This design was run with a modified .lib file in place of the original IHP SG13G2 PDK's. Gate delays, capacitances and power were changed (see the excerpt below), so these are not the results of the original IHP SG13G2. The PDK's .lef, .gds and wire RC files are unchanged.

`src/rtl/mc_delay_ctrl.sv`:
```
// Delay-line code controller: sets a single code or sweeps a code range one LSB
// at a time, holding each code for a programmable number of settle cycles.
module mc_delay_ctrl #(
  parameter int unsigned           DelayWidth = 4,
  parameter int unsigned           DwellWidth = 8,
  parameter logic [DelayWidth-1:0] ResetCode  = '0
) (
  input  logic                  clk_i,
  input  logic                  rst_i,
  input  logic                  cfg_valid_i,
  output logic                  cfg_ready_o,
  input  logic                  cfg_mode_i,
  input  logic [DelayWidth-1:0] cfg_code_i,
  input  logic [DelayWidth-1:0] cfg_end_i,
  input  logic [DwellWidth-1:0] cfg_dwell_i,
  input  logic                  abort_i,
  output logic [DelayWidth-1:0] delay_o,
  output logic                  busy_o,
  output logic                  sample_o,
  output logic                  done_o
);

  typedef enum logic {
    IDLE   = 1'b0,
    SETTLE = 1'b1
  } state_e;

  state_e                state_q;
  logic [DelayWidth-1:0] delay_q;
  logic [DelayWidth-1:0] end_q;
  logic [DwellWidth-1:0] dwell_q;
  logic [DwellWidth-1:0] cnt_q;
  logic                  mode_q;
  logic                  dir_up_q;
  logic                  terminal;
  logic                  at_end;

  assign terminal    = (state_q == SETTLE) && (cnt_q == '0);
  assign at_end      = (delay_q == end_q);
  assign cfg_ready_o = (state_q == IDLE);
  assign busy_o      = (state_q == SETTLE);
  assign delay_o     = delay_q;

  // An abort in the terminal cycle wins over the pulses, so they are gated
  // combinationally rather than registered one cycle late.
  assign sample_o = terminal && mode_q && !abort_i;
  assign done_o   = terminal && at_end && !abort_i;

  // NOTE: all state uses non-blocking assignments so every register samples
  // the pre-edge values, independent of statement order inside this block.
  always_ff @(posedge clk_i or posedge rst_i) begin
    if (rst_i) begin
      state_q  <= IDLE;
      delay_q  <= ResetCode;
      end_q    <= '0;
      dwell_q  <= '0;
      cnt_q    <= '0;
      mode_q   <= 1'b0;
      dir_up_q <= 1'b0;
    end else begin
      case (state_q)
        IDLE: begin
          if (cfg_valid_i) begin
            delay_q  <= cfg_code_i;
            mode_q   <= cfg_mode_i;
            end_q    <= cfg_mode_i ? cfg_end_i : cfg_code_i;
            dir_up_q <= cfg_mode_i ? (cfg_end_i >= cfg_code_i) : 1'b1;
            dwell_q  <= cfg_dwell_i;
            cnt_q    <= cfg_dwell_i;
            state_q  <= SETTLE;
          end
        end
        SETTLE: begin
          if (abort_i) begin
            state_q <= IDLE;
          end else if (cnt_q != '0) begin
            cnt_q <= cnt_q - DwellWidth'(1);
          end else if (at_end) begin
            state_q <= IDLE;
          end else begin
            // Direction is fixed at accept, so the sweep lands on end and never wraps.
            delay_q <= dir_up_q ? delay_q + DelayWidth'(1) : delay_q - DelayWidth'(1);
            cnt_q   <= dwell_q;
          end
        end
        default: state_q <= IDLE;
      endcase
    end
  end

endmodule

```
`config.mk`:
```
export PLATFORM = ihp-sg13g2
export DESIGN_NAME = mc_delay_ctrl
export DESIGN_NICKNAME = d
export VERILOG_FILES = /design/src/rtl/mc_delay_ctrl.sv
export SDC_FILE = /design/constraint.sdc
export NUM_CORES = 1
export LEC_CHECK = 0
export ABC_AREA = 1
export BUFFER_PORTS_ARGS = -buffer_cell sg13g2_buf_2
export CAP_MARGIN = 20
export CORE_MARGIN = 22
export CORE_UTILIZATION = 50
export CTS_BUF_LIST = sg13g2_buf_8
export CTS_CLUSTER_SIZE = 4
export DETAILED_ROUTE_END_ITERATION = 6
export HOLD_SLACK_MARGIN = 0.06
export LIB_FILES = /design/modified/sg13g2_stdcell_typ_1p20V_25C.lib
export PLACE_DENSITY = 0.7
export REMOVE_ABC_BUFFERS = 1
export SKIP_CTS_REPAIR_TIMING = 1
export SLEW_MARGIN = 20
export SYNTH_ARGS = -nofsm -noshare
export SYNTH_HDL_FRONTEND = slang
export SYNTH_SLANG_ARGS = --single-unit
```
`constraint.sdc`:
```
create_clock -name clk_i -period 1.2 [get_ports clk_i]
set_clock_uncertainty 0.15 [all_clocks]
set_input_delay 0.12 -clock clk_i [delete_from_list [all_inputs] [get_ports clk_i]]
set_output_delay 0.12 -clock clk_i [all_outputs]
set_load 0.05 [all_outputs]
```
`ihp-sg13g2_excerpts/config.mk`:
```
# Excerpt of ihp-sg13g2/config.mk
# A value set with ?= is a default, which the design's own settings replace.
export DONT_USE_CELLS += \
sg13g2_lgcp_1 \
sg13g2_sighold \
sg13g2_slgcp_1 \
sg13g2_dfrbp_2
export IO_PLACER_V ?= Metal2
export IO_PLACER_H ?= Metal3
export MIN_ROUTING_LAYER    ?= Metal2
export MAX_ROUTING_LAYER    ?= Metal5
```
`ihp-sg13g2_excerpts/tech.lef`:
```
# Excerpt of ihp-sg13g2/lef/sg13g2_tech.lef
LAYER Metal1
  TYPE ROUTING ;
  DIRECTION HORIZONTAL ;
  PITCH 0.42 ;
  WIDTH 0.16 ;
END Metal1
LAYER Metal2
  TYPE ROUTING ;
  DIRECTION VERTICAL ;
  PITCH 0.48 ;
  WIDTH 0.20 ;
END Metal2
LAYER Metal3
  TYPE ROUTING ;
  DIRECTION HORIZONTAL ;
  PITCH 0.42 ;
  WIDTH 0.20 ;
END Metal3
LAYER Metal4
  TYPE ROUTING ;
  DIRECTION VERTICAL ;
  PITCH 0.48 ;
  WIDTH 0.20 ;
END Metal4
LAYER Metal5
  TYPE ROUTING ;
  DIRECTION HORIZONTAL ;
  PITCH 0.42 ;
  WIDTH 0.20 ;
END Metal5
# Excerpt of ihp-sg13g2/lef/sg13g2_stdcell.lef
SITE CoreSite
  CLASS CORE ;
  SIZE 0.48 BY 3.78 ;
END CoreSite
```
`ihp-sg13g2_excerpts/setRC.tcl`:
```
# Excerpt of ihp-sg13g2/setRC.tcl
# Resistance in kohm and capacitance in pF, per um of wire. Final timing uses extracted values instead.
set_layer_rc -layer Metal2 -resistance 2.53519E-03 -capacitance 1.69121E-04
set_layer_rc -layer Metal3 -resistance 1.54329E-03 -capacitance 1.82832E-04
set_layer_rc -layer Metal4 -resistance 6.31424E-04 -capacitance 1.66454E-04
set_layer_rc -layer Metal5 -resistance 6.84051E-04 -capacitance 8.57431E-05
set_wire_rc -signal -resistance 2.07259E-03 -capacitance 1.73072E-04
set_wire_rc -clock -resistance 2.48603E-03 -capacitance 1.44812E-04
```
`ihp-sg13g2_excerpts/modified/cells.lib`:
```
/* modified .lib (not the original values) */
/* An excerpt, not the whole library; the values are the modified ones that the flow read. It holds,
   for a selection of cell families, the type with the most total area after synthesis (run 1). Some
   cells of the worst setup path after layout (run 1) are included. Delay tables are given for some
   arcs of that path, cut to the rows and columns near its slews and loads. Where several tables fit
   an arc's edges, the slowest sets its delay; tables that set no delay on this path are left out.
   The other tables are samples, cut to their first index points. Everything else is left out. */
/* /design/modified/sg13g2_stdcell_typ_1p20V_25C.lib (modified) */
library (sg13g2_stdcell_typ_1p20V_25C) {
  delay_model : table_lookup;
  capacitive_load_unit (1,pf);
  leakage_power_unit : "1pW";
  time_unit : "1ns";
  voltage_unit : "1V";
  nom_voltage : 1.2;
  power_lut_template (POWER_7x7ds1) {
    variable_1 : input_transition_time;
    variable_2 : total_output_net_capacitance;
  }
  lu_table_template (TIMING_DELAY_7x7ds1) {
    variable_1 : input_net_transition;
    variable_2 : total_output_net_capacitance;
  }
  power_lut_template (passive_POWER_7x1ds1) {
    variable_1 : input_transition_time;
  }
  cell (sg13g2_a21oi_1) {
    area : 9.072;
    cell_leakage_power : 123.635;
    pin (Y) {
      direction : "output";
      function : "!((A1*A2)+B1)";
      max_capacitance : 0.3;
      timing () {
        related_pin : "A1";
        timing_sense : negative_unate;
        timing_type : combinational;
        cell_rise (TIMING_DELAY_7x7ds1) {
          index_1 ("0.0186, 0.0966, 0.174");
          index_2 ("0.001, 0.0234, 0.039");
          values ( \
            "0.0248624, 0.0947126, 0.14243", \
            "0.0385033, 0.111916, 0.159858", \
            "0.0459704, 0.12638, 0.174932" \
          );
        }
      }
      internal_power () {
        related_pin : "B1";
        rise_power (POWER_7x7ds1) {
          index_1 ("0.0186, 0.0966, 0.174");
          index_2 ("0.001, 0.0234, 0.039");
          values ( \
            "0.00374813, 0.00449596, 0.00442697", \
            "0.00364878, 0.00408002, 0.00416029", \
            "0.00390616, 0.00395208, 0.00405152" \
          );
        }
      }
    }
    pin (A1) {
      direction : "input";
      capacitance : 0.00277281;
    }
    pin (A2) {
      direction : "input";
      capacitance : 0.00280553;
    }
    pin (B1) {
      direction : "input";
      capacitance : 0.00264803;
    }
  }
  cell (sg13g2_buf_1) {
    area : 7.2576;
    cell_leakage_power : 65.087;
    pin (X) {
      direction : "output";
      function : "A";
      max_capacitance : 0.3;
      timing () {
        related_pin : "A";
        timing_sense : positive_unate;
        timing_type : combinational;
        cell_rise (TIMING_DELAY_7x7ds1) {
          index_1 ("0.0186, 0.0966, 0.174");
          index_2 ("0.001, 0.0234, 0.039");
          values ( \
            "0.0372757, 0.0864863, 0.119168", \
            "0.0622307, 0.111921, 0.144656", \
            "0.077841, 0.128084, 0.160757" \
          );
        }
      }
    }
    pin (A) {
      direction : "input";
      capacitance : 0.00181071;
    }
  }
  cell (sg13g2_dfrbpq_1) {
    area : 48.9888;
    cell_leakage_power : 326.73;
    pin (Q) {
      direction : "output";
      function : "IQ";
      max_capacitance : 0.3;
      timing () {
        related_pin : "CLK";
        timing_sense : non_unate;
        timing_type : rising_edge;
        cell_rise (TIMING_DELAY_7x7ds1) {
          index_1 ("0.0186, 0.0966");
          index_2 ("0.001, 0.0234");
          values ( \
            "0.0844085, 0.11964", \
            "0.104697, 0.140239" \
          );
        }
      }
    }
    pin (CLK) {
      direction : "input";
      capacitance : 0.00232653;
      internal_power () {
        rise_power (passive_POWER_7x1ds1) {
          index_1 ("0.0186, 0.0966, 0.174");
          values ( \
            "0.0187796, 0.0181228, 0.0181677" \
          );
        }
      }
    }
    pin (D) {
      direction : "input";
      capacitance : 0.00119248;
    }
    pin (RESET_B) {
      direction : "input";
      capacitance : 0.00427279;
    }
    ff (IQ,IQN) {
      clear : "RESET_B'";
      clocked_on : "CLK";
      next_state : "D";
    }
  }
  cell (sg13g2_dlygate4sd3_1) {
    area : 16.3296;
    pin (X) {
      direction : "output";
      function : "A";
      max_capacitance : 0.3;
      timing () {
        related_pin : "A";
        timing_sense : positive_unate;
        timing_type : combinational;
        cell_rise (TIMING_DELAY_7x7ds1) {
          index_1 ("0.0186, 0.0966");
          index_2 ("0.001, 0.0234");
          values ( \
            "0.258788, 0.317216", \
            "0.289252, 0.347708" \
          );
        }
        cell_fall (TIMING_DELAY_7x7ds1) {
          index_1 ("0.0186, 0.0966");
          index_2 ("0.001, 0.0234");
          values ( \
            "0.269198, 0.327789", \
            "0.301556, 0.36013" \
          );
        }
      }
    }
    pin (A) {
      direction : "input";
      capacitance : 0.0012014;
    }
  }
  cell (sg13g2_inv_1) {
    area : 5.4432;
    cell_leakage_power : 65.5233;
    pin (Y) {
      direction : "output";
      function : "!(A)";
      max_capacitance : 0.3;
      timing () {
        related_pin : "A";
        timing_sense : negative_unate;
        timing_type : combinational;
        cell_rise (TIMING_DELAY_7x7ds1) {
          index_1 ("0.0186, 0.0966, 0.174");
          index_2 ("0.001, 0.0234");
          values ( \
            "0.01748, 0.0721624", \
            "0.0338584, 0.108272", \
            "0.0420404, 0.136876" \
          );
        }
      }
    }
    pin (A) {
      direction : "input";
      capacitance : 0.00192119;
    }
  }
  cell (sg13g2_nand2_1) {
    area : 7.2576;
    cell_leakage_power : 82.8705;
    pin (Y) {
      direction : "output";
      function : "!(A*B)";
      max_capacitance : 0.3;
      timing () {
        related_pin : "A";
        timing_sense : negative_unate;
        timing_type : combinational;
        cell_fall (TIMING_DELAY_7x7ds1) {
          index_1 ("0.0966, 0.174");
          index_2 ("0.001, 0.0234");
          values ( \
            "0.0317587, 0.0993594", \
            "0.0394636, 0.120719" \
          );
        }
      }
    }
    pin (A) {
      direction : "input";
      capacitance : 0.00256848;
    }
    pin (B) {
      direction : "input";
      capacitance : 0.00265053;
    }
  }
  cell (sg13g2_nor2_1) {
    area : 7.2576;
    cell_leakage_power : 64.6803;
    pin (Y) {
      direction : "output";
      function : "!(A+B)";
      max_capacitance : 0.3;
      timing () {
        related_pin : "A";
        timing_sense : negative_unate;
        timing_type : combinational;
        cell_rise (TIMING_DELAY_7x7ds1) {
          index_1 ("0.0186, 0.0966");
          index_2 ("0.001, 0.0234, 0.039");
          values ( \
            "0.0234908, 0.0968335, 0.14711", \
            "0.0367419, 0.114262, 0.164708" \
          );
        }
      }
      internal_power () {
        related_pin : "B";
        rise_power (POWER_7x7ds1) {
          index_1 ("0.0186, 0.0966");
          index_2 ("0.001, 0.0234");
          values ( \
            "0.00201821, 0.00239569", \
            "0.00194284, 0.00216684" \
          );
        }
      }
    }
    pin (A) {
      direction : "input";
      capacitance : 0.00288865;
    }
    pin (B) {
      direction : "input";
      capacitance : 0.00277311;
    }
  }
  cell (sg13g2_o21ai_1) {
    area : 9.072;
    cell_leakage_power : 78.5168;
    pin (Y) {
      direction : "output";
      function : "!((A1+A2)*B1)";
      max_capacitance : 0.3;
      timing () {
        related_pin : "B1";
        timing_sense : negative_unate;
        timing_type : combinational;
        when : "(!A1 * A2)";
        cell_rise (TIMING_DELAY_7x7ds1) {
          index_1 ("0.0186, 0.0966");
          index_2 ("0.001, 0.0234");
          values ( \
            "0.0178237, 0.0706268", \
            "0.0339946, 0.100134" \
          );
        }
      }
    }
    pin (A1) {
      direction : "input";
      capacitance : 0.00232637;
    }
    pin (A2) {
      direction : "input";
      capacitance : 0.00230501;
    }
    pin (B1) {
      direction : "input";
      capacitance : 0.00221464;
    }
  }
  cell (sg13g2_xnor2_1) {
    area : 14.5152;
    cell_leakage_power : 198.662;
    pin (Y) {
      direction : "output";
      function : "!(A^B)";
      max_capacitance : 0.3;
      timing () {
        related_pin : "A";
        timing_sense : non_unate;
        timing_type : combinational;
        cell_rise (TIMING_DELAY_7x7ds1) {
          index_1 ("0.0186, 0.0966, 0.174");
          index_2 ("0.001, 0.0234");
          values ( \
            "0.0288299, 0.0987999", \
            "0.043427, 0.115849", \
            "0.052495, 0.130575" \
          );
        }
      }
    }
    pin (A) {
      direction : "input";
      capacitance : 0.00416012;
    }
    pin (B) {
      direction : "input";
      capacitance : 0.00376535;
    }
  }
}
```
The following results are with the modified .lib, not the original.
==> Word-level counts from Yosys, hierarchy flattened <==
Index checks and enable logic that the tools add are counted.
{ "op_classes": {"n_reduce_logical": 11, "n_lt_le_gt_ge": 1, "muxes": 18, "addsub": 3, "eq_ne": 6, "n_bitwise": 1} }
{ "ops": {"columns": ["cell", "count"], "rows": [
  ["$mux W8", 4],
  ["$mux W4", 6],
  ["$pmux W8 S2", 1],
  ["$logic_not A8 Y1", 1],
  ["$ne A2 B2 Y1 const B", 4],
  ["$pmux W4 S2", 1],
  ["$reduce_bool A8 Y1", 1],
  ["$sub A8 B1 Y8 const B", 1],
  ["$logic_and A1 B1 Y1", 5],
  ["$mux W1", 5],
  ["$add A4 B1 Y4 const B", 1],
  ["$eq A4 B4 Y1", 1],
  ["$ge A4 B4 Y1", 1],
  ["$reduce_and A4 Y1", 1],
  ["$sub A4 B1 Y4 const B", 1],
  ["$ne A3 B2 Y1 const B", 1],
  ["$reduce_and A3 Y1", 1],
  ["$pmux W1 S2", 1],
  ["$reduce_and A2 Y1", 1],
  ["$logic_not A1 Y1", 1],
  ["$not A1 Y1", 1]
]} }
{ "word_totals": {"out_inout_bits": 8, "in_bits": 21, "ff_bits": 27} }

==> Depth between registers and ports, before layout <==
Gate-level depths: netlist (run 1).
{ "depth": {"ltp_word": 6, "depth_mapped": 9, "ltp_nobuf": 9} }

==> Least setup slack after synthesis (run 1) <==
No wires, ideal clock.
{ "synth_path": {"path_type": "reg2out", "start": "register state_q (netlist: busy_o)", "end": "output port sample_o", "path_stages_with_launch": 5, "t_arrival_ps": 885, "slack_ps": 45, "cell_sequence": "dfrbpq_1 -> buf_2 -> inv_2 -> buf_1 -> nor4_1"} }
{ "synth_between": {"elab_chain_len": 3} }
{ "synth_lines": {"columns": ["item", "line_no", "rtl"], "rows": [
  ["start, declared", "28", "state_e state_q;"],
  ["start signal, assigned", "53", "state_q <= IDLE;"],
  ["start signal, assigned", "70", "state_q <= SETTLE;"],
  ["start signal, assigned", "75", "state_q <= IDLE;"],
  ["$logic_and A1 B1 Y1", "38", "assign terminal = (state_q == SETTLE) && (cnt_q == '0);"],
  ["$logic_and A1 B1 Y1 (2 in series)", "46", "assign sample_o = terminal && mode_q && !abort_i;"],
  ["end, declared", "19", "output logic sample_o,"]
]} }
No other way between the ends.

==> Worst setup path in the final report (run 1) <==
{ "layout_path": {"start": "input port cfg_valid_i", "end": "register dwell_q[2]"} }
{ "layout_between": {"elab_chain_len": 1} }
{ "layout_lines": {"columns": ["item", "line_no", "rtl"], "rows": [
  ["start, declared", "10", "input logic cfg_valid_i,"],
  ["$reduce_and A2 Y1 (no source line)", null, null],
  ["end signal, assigned", "68", "dwell_q <= cfg_dwell_i;"],
  ["end, declared", "31", "logic [DwellWidth-1:0] dwell_q;"]
]} }
No other way between the ends.
A chain may end at the register's enable or synchronous reset.

==> Cells and area after synthesis (run 1), for the excerpt's cell types <==
{ "synth_cells_by_type": {"columns": ["lib_cell", "count", "area_um2"], "rows": [
  ["dfrbpq_1", 27, 1322.7],
  ["nor2_1", 36, 261.3],
  ["a21oi_1", 23, 208.7],
  ["inv_1", 32, 174.2],
  ["o21ai_1", 18, 163.3],
  ["nand2_1", 19, 137.9],
  ["xnor2_1", 8, 116.1],
  ["buf_1", 5, 36.3],
  ["other types (17)", 51, 527.8],
  ["all cells", 219, 2948.2]
]} }

==> Worst setup path after layout (run 1), arc by arc <==
Loads are pin plus wire capacitance. Wire resistance can move a delay away from a plain table lookup.
{ "layout_launch": {"path_type": "in2reg", "input_arrival_ns": 0.1200} }
{ "layout_arcs": {"columns": ["lib_cell", "pins", "edges", "input_wire_delay_ns", "input_transition_ns", "fanout", "output_load_pF", "arc_delay_ns", "out_arrival_ns"], "rows": [
  ["dlygate4sd3_1", "A -> X", "fall -> fall", 0.0000, 0.0001, 1, 0.0041, 0.2696, 0.3896],
  ["buf_2", "A -> X", "fall -> fall", 0.0000, 0.0300, 2, 0.0104, 0.0592, 0.4489],
  ["nand2_2", "B -> Y", "fall -> rise", 0.0001, 0.0215, 4, 0.0136, 0.0262, 0.4752],
  ["buf_1", "A -> X", "rise -> rise", 0.0001, 0.0262, 7, 0.0342, 0.1112, 0.5865],
  ["buf_1", "A -> X", "rise -> rise", 0.0007, 0.1086, 8, 0.0305, 0.1288, 0.7160],
  ["nand2_1", "A -> Y", "rise -> fall", 0.0007, 0.0977, 1, 0.0032, 0.0386, 0.7554],
  ["o21ai_1", "B1 -> Y", "fall -> rise", 0.0000, 0.0269, 1, 0.0020, 0.0219, 0.7773],
  ["dlygate4sd3_1", "A -> X", "rise -> rise", 0.0000, 0.0435, 1, 0.0032, 0.2744, 1.0516]
]} }
{ "layout_path_end": {"t_arrival_ns": 1.0517, "required_time_ns": 1.0891, "slack_ns": 0.0374} }

The following results are with the modified .lib, not the original.
==> impl_table.tex, run 1 <==
\begin{tabular}{lr}
\hline
Metric & Value \\
\hline
\multicolumn{2}{l}{\textbf{STA}} \\
\quad Total count of hold-check failures in the final report & 0 \\
\quad Final period utilization & 96.9\% \\
\quad Fin worst setup slack & 0.0375 ns \\
\quad Highest attainable clock frequency & between 800 and 900 MHz \\
\quad Final Hold Slack & roughly 0.057 ns \\
\quad Slew at the pin closest to its max-slew limit & $\sim$0.14 ns \\
\quad Normalized max-slew margin & roughly 95\% \\
\quad Clock period minus final worst setup slack & between 1 and 1.5 ns \\
\quad Pins over their fanout limit & 0 \\
\quad Final count of pins violating max slew & 0 \\
\quad Total setup violations reported at the end of the flow & 0 \\
\multicolumn{2}{l}{\textbf{Floorplanning}} \\
\quad Row Count & 20 \\
\quad Chip Width & between 100 and 150 microns \\
\quad I/O pin total & 29 \\
\quad Core area & 5770 sq um \\
\quad DIE AREA & between 10,000 and 15,000 sq um \\
\quad Effective utilization at floorplan & 51.1\% \\
\quad Tap cell count & 0 \\
\quad DIE HEIGHT & 121 microns \\
\multicolumn{2}{l}{\textbf{Hold path}} \\
\quad Worst hold-check path type & reg -> reg \\
\multicolumn{2}{l}{\textbf{Place}} \\
\quad Placement-stage worst setup slack & 0.331 ns \\
\quad DP Wirelength & 4340 microns \\
\quad I/O Buffers & 28 \\
\quad RePlAce Congestion & 0.514 \\
\multicolumn{2}{l}{\textbf{Logic synthesis}} \\
\quad Largest cells by area after synthesis & dfrbpq\_1 (45\%), nor2\_1 (8.9\%), a21oi\_1 (7.1\%), inv\_1 (5.9\%), o21ai\_1 (5.5\%) \\
\quad YS warnings & 1 \\
\quad Post-Syn Instances & 219 \\
\quad Compound-cell area share of the yosys netlist & 15.7\% \\
\quad Part of the Yosys area used for sequential elements & 44.9\% \\
\quad Register bit total from synthesis & 27 \\
\quad Share of Yosys cell area claimed by the top area cell type & approximately 45\% \\
\quad Synthesized area per cell & approximately 13 sq um \\
\quad Share of the synthesized netlist area taken by xor and xnor gates & 5.42\% \\
\quad Count of unique library cells instantiated by Yosys & 25 \\
\quad Mux cell area share after synthesis & 0\% \\
\quad Top cell type by total area after synthesis & dfrbpq\_1 \\
\quad Most frequent cell after synthesis & nor2\_1 \\
\quad Dominant synthesized flop cell & dfrbpq\_1 \\
\quad Post-synthesis simple-gate area fraction & between 20\% and 30\% \\
\quad Combinational family with the most area after synthesis & simple AND/OR/NAND/NOR gates \\
\quad Top cell types by occurrence after synthesis & nor2\_1 (36), inv\_1 (32), dfrbpq\_1 (27) \\
\quad Cell area after technology mapping & 2950 sq um \\
\multicolumn{2}{l}{\textbf{Drt}} \\
\quad Total number of vias & 1,641 \\
\quad Total iterations of the first detailed-routing run & 4 \\
\quad Via density & 5.45 \\
\quad Routed length per instance & around 20 microns \\
\quad Total wire length after detailed routing & 6130 microns \\
\quad Initial drt markers & 60 \\
\quad Count of nets left with antenna violations after detail routing & 0 \\
\quad DRC & 0 \\
\multicolumn{2}{l}{\textbf{Clock tree}} \\
\quad Inserted Clock Buffers & 5 \\
\quad Clock input transition at the sequential cells of the worst setup and hold paths & 0.02 ns \\
\quad H-tree depth & 2 \\
\quad Clock Path Buffers & 2 \\
\quad CTS tree & done \\
\quad Clk sink count & 27 \\
\quad Root buffer cell & buf\_8 \\
\quad Source-to-sink clock delay at the later pin of the worst-skew pair & 0.10 ns \\
\multicolumn{2}{l}{\textbf{Layout}} \\
\quad Layout Area Growth over Synthesis & 37.0\% \\
\quad Fraction of final layout cells sized beyond drive strength 1 & 14.6\% \\
\quad Inserted Diodes & 0 \\
\quad Number of nets in the layout & about 320 \\
\quad Filler instances & 293 \\
\multicolumn{2}{l}{\textbf{Worst setup path}} \\
\quad Delay of the slowest critical-path stage & 0.27 ns \\
\quad R2R depth & 7 \\
\quad Critical Path End & dwell\_q[2] \\
\quad Number of buffers and inverters on the critical path & 5 \\
\quad Slowest cell on the critical path & dlygate4sd3\_1 \\
\quad Worst path depth & 8 \\
\quad Sort of element at the end of the critical path & flop \\
\quad Data required time at the worst endpoint & 1.09 ns \\
\quad Flop-to-flop setup slack & between 0.2 and 0.25 ns \\
\quad Beginning of the critical path & cfg\_valid\_i \\
\quad Category of the most critical setup path & in -> reg \\
\quad Cell-by-cell trace of the critical path & dlygate4sd3\_1 > buf\_2 > nand2\_2 > buf\_1 > buf\_1 > nand2\_1 > o21ai\_1 > dlygate4sd3\_1 \\
\quad Startpoint type of the worst setup path & input pin \\
\quad End of the worst register-to-register path & dwell\_q[2] \\
\quad Arr. time, crit path & 1.05 ns \\
\quad Category of cells accounting for the largest share of critical-path delay & buffers and inverters \\
\quad Critical path fanouts, max & 8 \\
\quad Worst reg2reg path startpoint & busy\_o \\
\multicolumn{2}{l}{\textbf{Global route}} \\
\quad Global-route total usage across every layer & between 5 and 6\% \\
\quad Largest net degree at the start of global routing & 9 \\
\quad Antenna violations before repair & 0 \\
\quad Number of global-route vias before repair & approximately 1,500 \\
\quad Grt total ovfl & 0 \\
\quad Wire length of the first global-routing pass & about 8900 microns \\
\multicolumn{2}{l}{\textbf{Power}} \\
\quad LEAKAGE & 106 nW \\
\quad Peak ir drop on the vdd network & 11.5 mV \\
\quad Power density normalized to cell area & 1170 nW/um\^{}2 \\
\multicolumn{2}{l}{\textbf{Job}} \\
\quad Max\_cap viols & 0 \\
\multicolumn{2}{l}{\textbf{Outcome}} \\
\quad Status & finished clean \\
\hline
\end{tabular}
==> layer usage <==
| layer | wire length (microns) | vias up | track usage [%] |
|---|---|---|---|
| Metal3 | 2700 | 30 | 9.31 |
| Metal5 | 0 | - | 0 |
| Metal2 | 3310 | 717 | 14.0 |
| Metal4 | 119 | 0 | 0 |
| Metal1 | - | 894 | - |
==> cells by family after synthesis <==
| kind of cell | count (synthesis) |
|---|---|
| DFF | 27 |
| xor gates and xnor gates | 11 |
| AOI/OAI and AO/OA | 49 |
| and+or+nand+nor | 90 |
| buffers and inverters | 42 |
==> how the worst min path moves through the flow <==
stage / from / to / slack [ns] / depth (start not counted)
3_5_place_dp: dwell_q[2] / dwell_q[2] / -0.002 / 2
6_report: dir_up_q / dir_up_q / 0.06 / 2
3_3_place_gp: dwell_q[6] / dwell_q[6] / -0.005 / 2
5_1_grt: dir_up_q / dir_up_q / 0.07 / 2
4_1_cts: cfg_dwell_i[7] / dwell_q[7] / -0.03 / 3
2_1_floorplan: dwell_q[0] / dwell_q[0] / -0.01 / 2
==> layout make-up <==
cell class                 instances  area, sq um  share of cell area [%]
timing repair buffer              83         1030                    25.4
multi-input combinational        150         1370                    33.9
clock inverter                     1         5.44                   0.135
clock buffer                       5          118                    2.92
inverter                          35          196                    4.85
sequential                        27         1320                    32.7
==> layout by cell type, fill, tap and decap left out, types with 12 or more instances in the layout <==
cell type / Yosys / final
buf_2: 1 / 29
buf_1: 5 / 13
inv_1: 32 / 33
o21ai_1: 18 / 18
nor3_1: 12 / 12
dfrbpq_1: 27 / 27
nor2_1: 36 / 36
a21oi_1: 23 / 23
dlygate4sd3_1: 0 / 41
nand2_1: 19 / 19
==> power by group <==
group | internal, mW | switching, mW | total [mW]
clock | 0.493 | 0.188 | 0.682
combinational | 0.809 | 0.521 | 1.33
sequential | 2.62 | 0.106 | 2.73
total | 3.93 | 0.815 | 4.74
==> worst reg2reg max path: stages (launching register included) <==
cell and delay, ns:
dfrbpq_1 0.10, inv_2 0.06, nand2_2 0.03, buf_1 0.11, buf_1 0.13, nand2_1 0.04
o21ai_1 0.02, dlygate4sd3_1 0.27
==> state kept, by name, summed over array words and instances, names as in the netlist <==
name and flops:
cnt_q 8, dwell_q 8, delay_o 4, end_q 4, busy_o 1, dir_up_q 1, mode_q 1
==> through the flow <==
step / instance area [sq um] / utilization, % / instances / TNS (ns) / power [mW]
4_1_cts: 3370 / 58.4 / 260 / 0 / 4.36
2_1_floorplan: 2890 / - / 212 / 0 / 3.38
6_report: 4040 / 70.0 / 301 / 0 / 4.74
5_1_grt: 4040 / 70.0 / 301 / -0.00337 / 4.93
3_3_place_gp: 3250 / 56.3 / 254 / 0 / 3.65
3_5_place_dp: 3250 / 56.3 / 254 / 0 / 3.66
No activity file was read; power rests on OpenSTA's default activity.
==> inputs of run 2 (changes only) <==
- BUFFER_PORTS_ARGS: -buffer_cell sg13g2_buf_2 -> -buffer_cell sg13g2_buf_4
- REMOVE_ABC_BUFFERS: 1 -> not set
The following results are with the modified .lib, not the original.
==> impl_table.tex, run 2 (synthesized netlist as in run 1, its figures left out) <==
\begin{tabular}{lr}
\hline
Metric & Value \\
\hline
\multicolumn{2}{l}{\textbf{Layout}} \\
\quad Layout Area Growth over Synthesis & 42.6\% (was 37.0\%) \\
\quad Fraction of final layout cells sized beyond drive strength 1 & 14.2\% (was 14.6\%) \\
\quad Commonest non-fill, non-tap cell in the layout & dlygate4sd3\_1 (unchanged) \\
\quad Highest-count cells in the layout ignoring fill and taps & dlygate4sd3\_1 (42), nor2\_1 (36), inv\_1 (33) (was dlygate4sd3\_1 (41), nor2\_1 (36), inv\_1 (33)) \\
\quad Inserted Diodes & 0 (unchanged) \\
\quad Filler instances & 273 (was 293) \\
\quad Largest registers & cnt\_q x8, dwell\_q x8 (unchanged) \\
\quad Number of nets in the layout & 324 (was 323) \\
\multicolumn{2}{l}{\textbf{Drt}} \\
\quad Initial drt markers & 66 (was 60) \\
\quad Total number of vias & 1,667 (was 1,641) \\
\quad Total iterations of the first detailed-routing run & 4 (unchanged) \\
\quad Routed length per instance & 21.5 microns (was 20.3 microns) \\
\quad Count of nets left with antenna violations after detail routing & 0 (unchanged) \\
\quad Total wire length after detailed routing & 6480 microns (was 6130 microns) \\
\quad Via density & 5.52 (was 5.45) \\
\quad DRC & 0 (unchanged) \\
\multicolumn{2}{l}{\textbf{Clock tree}} \\
\quad H-tree depth & 2 (unchanged) \\
\quad CTS tree & done (unchanged) \\
\quad Root buffer cell & buf\_8 (unchanged) \\
\quad Clock input transition at the sequential cells of the worst setup and hold paths & 0.02 ns (about the same) \\
\quad Clk sink count & 27 (unchanged) \\
\quad Source-to-sink clock delay at the later pin of the worst-skew pair & 0.10 ns (about the same) \\
\quad Inserted Clock Buffers & 5 (unchanged) \\
\quad Clock Path Buffers & 2 (unchanged) \\
\multicolumn{2}{l}{\textbf{Floorplanning}} \\
\quad Core area & 5770 sq um (unchanged) \\
\quad DIE AREA & 14,600 sq um (unchanged) \\
\quad I/O pin total & 29 (unchanged) \\
\quad Chip Width & 121 microns (unchanged) \\
\quad Tap cell count & 0 (unchanged) \\
\quad Effective utilization at floorplan & 51.1\% (unchanged) \\
\quad Row Count & 20 (unchanged) \\
\quad DIE HEIGHT & 121 microns (unchanged) \\
\multicolumn{2}{l}{\textbf{STA}} \\
\quad Sum of negative setup slack & 0 ns (unchanged) \\
\quad Final period utilization & 98.0\% (was 96.9\%) \\
\quad Total count of hold-check failures in the final report & 0 (unchanged) \\
\quad Clock period minus final worst setup slack & 1.18 ns (was 1.16 ns) \\
\quad Slew at the pin closest to its max-slew limit & 0.152 ns (was 0.137 ns) \\
\quad Total setup violations reported at the end of the flow & 0 (unchanged) \\
\quad Pins over their fanout limit & 0 (unchanged) \\
\quad Highest attainable clock frequency & 851 MHz (was 860 MHz) \\
\quad Normalized max-slew margin & 93.9\% (was 94.5\%) \\
\quad Final count of pins violating max slew & 0 (unchanged) \\
\multicolumn{2}{l}{\textbf{Global route}} \\
\quad Largest net degree at the start of global routing & 9 (unchanged) \\
\quad Global-route total usage across every layer & 5.62\% (was 5.67\%) \\
\quad Grt total ovfl & 0 (unchanged) \\
\quad Number of global-route vias before repair & 1,524 (was 1,537) \\
\quad Wire length of the first global-routing pass & 8820 microns (was 8920 microns) \\
\quad Antenna violations before repair & 0 (unchanged) \\
\multicolumn{2}{l}{\textbf{Worst setup path}} \\
\quad Sort of element at the end of the critical path & flop (unchanged) \\
\quad Critical path fanouts, max & 8 (unchanged) \\
\quad Data required time at the worst endpoint & 1.09 ns (about the same) \\
\quad Arr. time, crit path & 1.07 ns (was 1.05 ns) \\
\quad Startpoint type of the worst setup path & input pin (unchanged) \\
\quad Category of the most critical setup path & in -> reg (unchanged) \\
\multicolumn{2}{l}{\textbf{Job}} \\
\quad Max\_cap viols & 0 (unchanged) \\
\multicolumn{2}{l}{\textbf{Power}} \\
\quad Clock network power share & 14.4\% (about the same) \\
\quad Peak ir drop on the vdd network & 9.00 mV (was 11.5 mV) \\
\quad Final Total Pwr & 4.85 mW (was 4.74 mW) \\
\quad Internal power contribution & 4.00 mW (was 3.93 mW) \\
\quad Power density normalized to cell area & 1150 nW/um\^{}2 (was 1170 nW/um\^{}2) \\
\quad LEAKAGE & 102 nW (was 106 nW) \\
\quad Share of power burned in registers & 56.7\% (was 57.6\%) \\
\quad Reported net switching power & 0.851 mW (was 0.815 mW) \\
\quad Net switching share of the total power & 17.6\% (was 17.2\%) \\
\quad Logic gate share of total power & 28.9\% (was 28.1\%) \\
\multicolumn{2}{l}{\textbf{Logic synthesis}} \\
\quad Post-synthesis net count & 240 \\
\multicolumn{2}{l}{\textbf{Place}} \\
\quad I/O Buffers & 28 (unchanged) \\
\quad RePlAce Congestion & 0.506 (was 0.514) \\
\quad DP Wirelength & 4500 microns (was 4340 microns) \\
\multicolumn{2}{l}{\textbf{Outcome}} \\
\quad Status & finished clean (unchanged) \\
\multicolumn{2}{l}{\textbf{Hold path}} \\
\quad Worst hold-check path type & reg -> reg (unchanged) \\
\hline
\end{tabular}
run 2: path summary, 6_finish.rpt:
path	to	start	slack, ns	cells after the start
worst max-delay path	dwell_q[6]	cfg_valid_i	0.02	8
worst min-delay path	dir_up_q	dir_up_q	0.06	2
worst max register to register	dwell_q[6]	busy_o	0.09	8
worst min register to register	dir_up_q	dir_up_q	0.06	2
max in group asynchronous	delay_o[1]	rst_i	0.28	5
min in group asynchronous	dwell_q[7]	rst_i	0.32	3
run 2: through the flow:
step | worst slack (ns) | utilization (%) | instance area (sq um) | hold WS (ns) | cells
floorplan | 0.0450 | - | 2950 | -0.0101 | 219
global placement | 0.350 | 58.9 | 3400 | -0.00491 | 254
detailed placement | 0.331 | 58.9 | 3400 | -0.00234 | 254
CTS | 0.248 | 61.0 | 3520 | -0.0294 | 260
global route | -0.00193 | 72.9 | 4210 | 0.0658 | 302
finish | 0.0243 | 72.9 | 4210 | 0.0565 | 302
run 2: per-layer routing:
metal | vias up | routed length [microns] | GRT usage (%)
Metal2 | 738 | 3370 | 13.6
Metal3 | 34 | 2940 | 9.43
Metal1 | 895 | - | -
Metal4 | 0 | 177 | 0
Metal5 | - | 0 | 0
run 2: cell type report:
| class | instances | area [sq um] | area share [%] |
|---|---|---|---|
| clock buffer | 5 | 118 | 2.80 |
| clock inverter | 1 | 5.44 | 0.129 |
| inverter | 35 | 196 | 4.66 |
| multi-input combinational | 150 | 1370 | 32.6 |
| sequential | 27 | 1320 | 31.4 |
| timing repair buffer | 84 | 1190 | 28.4 |
run 2: critical path, stage by stage:
cell and delay (ns):
dlygate4sd3_1 0.27, buf_4 0.06, nand2_2 0.03, buf_1 0.10, buf_1 0.14, nand2_1 0.04
o21ai_1 0.03, dlygate4sd3_1 0.28
run 2: power groups by stage:
stage | registers (mW) | clock network [mW] | logic (mW)
finish | 2.75 | 0.699 | 1.40
global route | 2.77 | 0.735 | 1.50
CTS | 2.76 | 0.705 | 0.978
detailed placement | 2.77 | 0 | 0.975
global placement | 2.76 | 0 | 0.967
floorplan | 2.83 | 0 | 0.572
==> inputs of run 3 (changes only) <==
- HOLD_SLACK_MARGIN: 0.06 -> not set
- PLACE_DENSITY: 0.7 -> 0.73
- clock period: 1.2 -> 1 ns (I/O delays scaled with it)
The following results are with the modified .lib, not the original.
==> impl_table.tex, run 3 (synthesized netlist as in run 1, its figures left out) <==
\begin{tabular}{lr}
\hline
Metric & Value \\
\hline
\multicolumn{2}{l}{\textbf{Worst setup path}} \\
\quad Worst reg2reg path startpoint & cnt\_q[0] (was busy\_o) \\
\quad Slowest cell on the critical path & dlygate4sd3\_1 (unchanged) \\
\quad Critical Path End & dir\_up\_q (was dwell\_q[6]) \\
\quad Category of the most critical setup path & in -> reg (unchanged) \\
\quad Flop-to-flop setup slack & 0.13 ns (was 0.09 ns) \\
\quad Beginning of the critical path & cfg\_valid\_i (unchanged) \\
\quad Critical path fanouts, max & 5 (was 8) \\
\quad Startpoint type of the worst setup path & input pin (unchanged) \\
\quad Cell-by-cell trace of the critical path & dlygate4sd3\_1 > buf\_4 > nand3\_1 > a21oi\_1 > dlygate4sd3\_1 > a22oi\_1 (was dlygate4sd3\_1 > buf\_4 > nand2\_2 > buf\_1 > buf\_1 > nand2\_1 > o21ai\_1 > dlygate4sd3\_1) \\
\quad Critical path's most frequent cell & dlygate4sd3\_1 \\
\quad Delay of the slowest critical-path stage & 0.28 ns (about the same) \\
\quad End of the worst register-to-register path & cnt\_q[1] (was dwell\_q[6]) \\
\quad Arr. time, crit path & 0.87 ns (was 1.07 ns) \\
\quad Data required time at the worst endpoint & 0.89 ns (was 1.09 ns) \\
\quad Sort of element at the end of the critical path & flop (unchanged) \\
\quad R2R depth & 8 (unchanged) \\
\multicolumn{2}{l}{\textbf{Floorplanning}} \\
\quad DIE HEIGHT & 121 microns (unchanged) \\
\quad Row Count & 20 (unchanged) \\
\quad I/O pin total & 29 (unchanged) \\
\quad Core area & 5770 sq um (unchanged) \\
\quad Chip Width & 121 microns (unchanged) \\
\quad Tap cell count & 0 (unchanged) \\
\quad DIE AREA & 14,600 sq um (unchanged) \\
\quad Effective utilization at floorplan & 51.1\% (unchanged) \\
\multicolumn{2}{l}{\textbf{Clock tree}} \\
\quad CTS tree & done (unchanged) \\
\quad Clock input transition at the sequential cells of the worst setup and hold paths & 0.02 ns (about the same) \\
\quad Root buffer cell & buf\_8 (unchanged) \\
\quad Inserted Clock Buffers & 5 (unchanged) \\
\quad Clock Path Buffers & 2 (unchanged) \\
\quad Source-to-sink clock delay at the later pin of the worst-skew pair & 0.10 ns (about the same) \\
\quad H-tree depth & 2 (unchanged) \\
\quad Clk sink count & 27 (unchanged) \\
\multicolumn{2}{l}{\textbf{Drt}} \\
\quad DRC & 0 (unchanged) \\
\quad Wire length on Metal2 & 3050 microns (was 3370 microns) \\
\quad Total wire length after detailed routing & 5770 microns (was 6480 microns) \\
\quad Total number of vias & 1,521 (was 1,667) \\
\quad Total iterations of the first detailed-routing run & 4 (unchanged) \\
\quad Routed length per instance & 20.7 microns (was 21.5 microns) \\
\quad Via density & 5.45 (was 5.52) \\
\quad Detailed-routed wire length on Metal3 & 2630 microns (was 2940 microns) \\
\quad Count of nets left with antenna violations after detail routing & 0 (unchanged) \\
\quad Routed wl Metal4 & 88 microns (was 177 microns) \\
\quad Initial drt markers & 61 (was 66) \\
\multicolumn{2}{l}{\textbf{Power}} \\
\quad Net switching share of the total power & 17.7\% (was 17.6\%) \\
\quad Final Total Pwr & 5.36 mW (was 4.85 mW) \\
\quad Reported net switching power & 0.949 mW (was 0.851 mW) \\
\quad LEAKAGE & 116 nW (was 102 nW) \\
\quad Peak ir drop on the vdd network & 15.2 mV (was 9.00 mV) \\
\quad Internal power contribution & 4.41 mW (was 4.00 mW) \\
\quad Logic gate share of total power & 23.2\% (was 28.9\%) \\
\quad Power density normalized to cell area & 1390 nW/um\^{}2 (was 1150 nW/um\^{}2) \\
\quad Clock network power share & 15.2\% (was 14.4\%) \\
\quad Share of power burned in registers & 61.6\% (was 56.7\%) \\
\multicolumn{2}{l}{\textbf{STA}} \\
\quad Total count of hold-check failures in the final report & 0 (unchanged) \\
\quad Normalized max-slew margin & 93.8\% (was 93.9\%) \\
\quad Final count of pins violating max slew & 0 (unchanged) \\
\quad Clock period minus final worst setup slack & 0.977 ns \\
\quad Slew at the pin closest to its max-slew limit & 0.157 ns (was 0.152 ns) \\
\quad Highest attainable clock frequency & roughly 1000 MHz \\
\quad Total setup violations reported at the end of the flow & 0 (unchanged) \\
\quad Setup repair after global routing missed its margin & false \\
\quad Fin worst setup slack & 0.0229 ns (was 0.0243 ns) \\
\quad Sum of negative setup slack & 0 ns (unchanged) \\
\quad Pins over their fanout limit & 0 (unchanged) \\
\quad Final period utilization & 97.7\% \\
\multicolumn{2}{l}{\textbf{Global route}} \\
\quad Wire length of the first global-routing pass & 8930 microns (was 8820 microns) \\
\quad Largest net degree at the start of global routing & 9 (unchanged) \\
\quad Global-route total usage across every layer & 5.57\% (was 5.62\%) \\
\quad Number of global-route vias before repair & 1,551 (was 1,524) \\
\quad Grt total ovfl & 0 (unchanged) \\
\quad Antenna violations before repair & 0 (unchanged) \\
\multicolumn{2}{l}{\textbf{Outcome}} \\
\quad Status & finished clean (unchanged) \\
\multicolumn{2}{l}{\textbf{Layout}} \\
\quad Final standard cell count with taps included and fillers excluded & 279 (was 302) \\
\quad Highest-count cells in the layout ignoring fill and taps & nor2\_1 (36), inv\_1 (33), buf\_4 (28) (was dlygate4sd3\_1 (42), nor2\_1 (36), inv\_1 (33)) \\
\quad Filler instances & 296 (was 273) \\
\quad Fraction of final layout cells sized beyond drive strength 1 & 16.5\% (was 14.2\%) \\
\quad Commonest non-fill, non-tap cell in the layout & nor2\_1 (was dlygate4sd3\_1) \\
\quad Largest registers & cnt\_q x8, dwell\_q x8 (unchanged) \\
\quad Inserted Diodes & 0 (unchanged) \\
\quad Layout Area Growth over Synthesis & 30.4\% (was 42.6\%) \\
\quad Number of nets in the layout & 301 (was 324) \\
\quad Utilization after layout & 66.6\% (was 72.9\%) \\
\multicolumn{2}{l}{\textbf{Place}} \\
\quad I/O Buffers & 28 (unchanged) \\
\quad DP Wirelength & 4430 microns (was 4500 microns) \\
\quad Placement-stage worst setup slack & 0.140 ns (was 0.331 ns) \\
\quad RePlAce Congestion & 0.506 (about the same) \\
\quad Placed insts & 254 (unchanged) \\
\multicolumn{2}{l}{\textbf{Job}} \\
\quad Max\_cap viols & 0 (unchanged) \\
\multicolumn{2}{l}{\textbf{Hold path}} \\
\quad Worst hold-check path type & reg -> reg (unchanged) \\
\multicolumn{2}{l}{\textbf{Logic synthesis}} \\
\quad Post-synthesis net count & 240 (unchanged) \\
\hline
\end{tabular}
-- run 3: changes by cell type in the layout (fill, tap and decap cells not counted) --
cell	delta
dlygate4sd3_1	-23
buf_1	-2
buf_2	+2
nor4_1	-1
nor4_2	+1
-- run 3: cell type report --
type / count / area, sq um / area share (%)
repair buffers: 61 / 822 / 21.4
flip-flops and latches: 27 / 1320 / 34.4
clock inverters: 1 / 5.44 / 0.142
inverters: 35 / 196 / 5.10
multi-input cells: 150 / 1380 / 35.9
clock buffers: 5 / 118 / 3.07
-- run 3: worst min path at each step --
stage	from	to	slack, ns	cells after the start
finish	dwell_q[6]	dwell_q[6]	0.0009	2
global placement	dwell_q[6]	dwell_q[6]	-0.005	2
global route	cnt_q[3]	cnt_q[3]	0.01	2
CTS	cfg_dwell_i[7]	dwell_q[7]	-0.05	3
floorplan	dwell_q[0]	dwell_q[0]	-0.01	2
detailed placement	dwell_q[6]	dwell_q[6]	-0.001	2
-- run 3: power by group through the flow --
stage	Combinational, mW	Clock [mW]	Sequential (mW)
CTS	1.18	0.829	3.30
detailed placement	1.17	0	3.32
global route	1.36	0.860	3.33
finish	1.24	0.815	3.30
floorplan	0.688	0	3.39
global placement	1.16	0	3.31
-- run 3: per-layer routing --
layer / global-route usage [%] / up-vias / share of wire [%]
Metal1: - / 852 / -
Metal2: 13.3 / 655 / 53
Metal3: 9.43 / 14 / 46
Metal4: 0 / 0 / 1.5
Metal5: 0 / - / 0
-- run 3: critical path: cells and delay by family --
family,cells,cell delay [ns]
buffers and inverters,3,0.60
AND/OR/NAND/NOR,1,0.10
AO/OA/AOI/OAI,2,0.07
-- run 3: per-stage QoR --
step                      hold slack [ns]  cell area (sq um)
after CTS                         -0.0462               3530
after detailed placement         -0.00129               3410
final                            0.000886               3840
after global routing              0.00964               3840
after global placement           -0.00512               3410
after floorplan                   -0.0101               2960
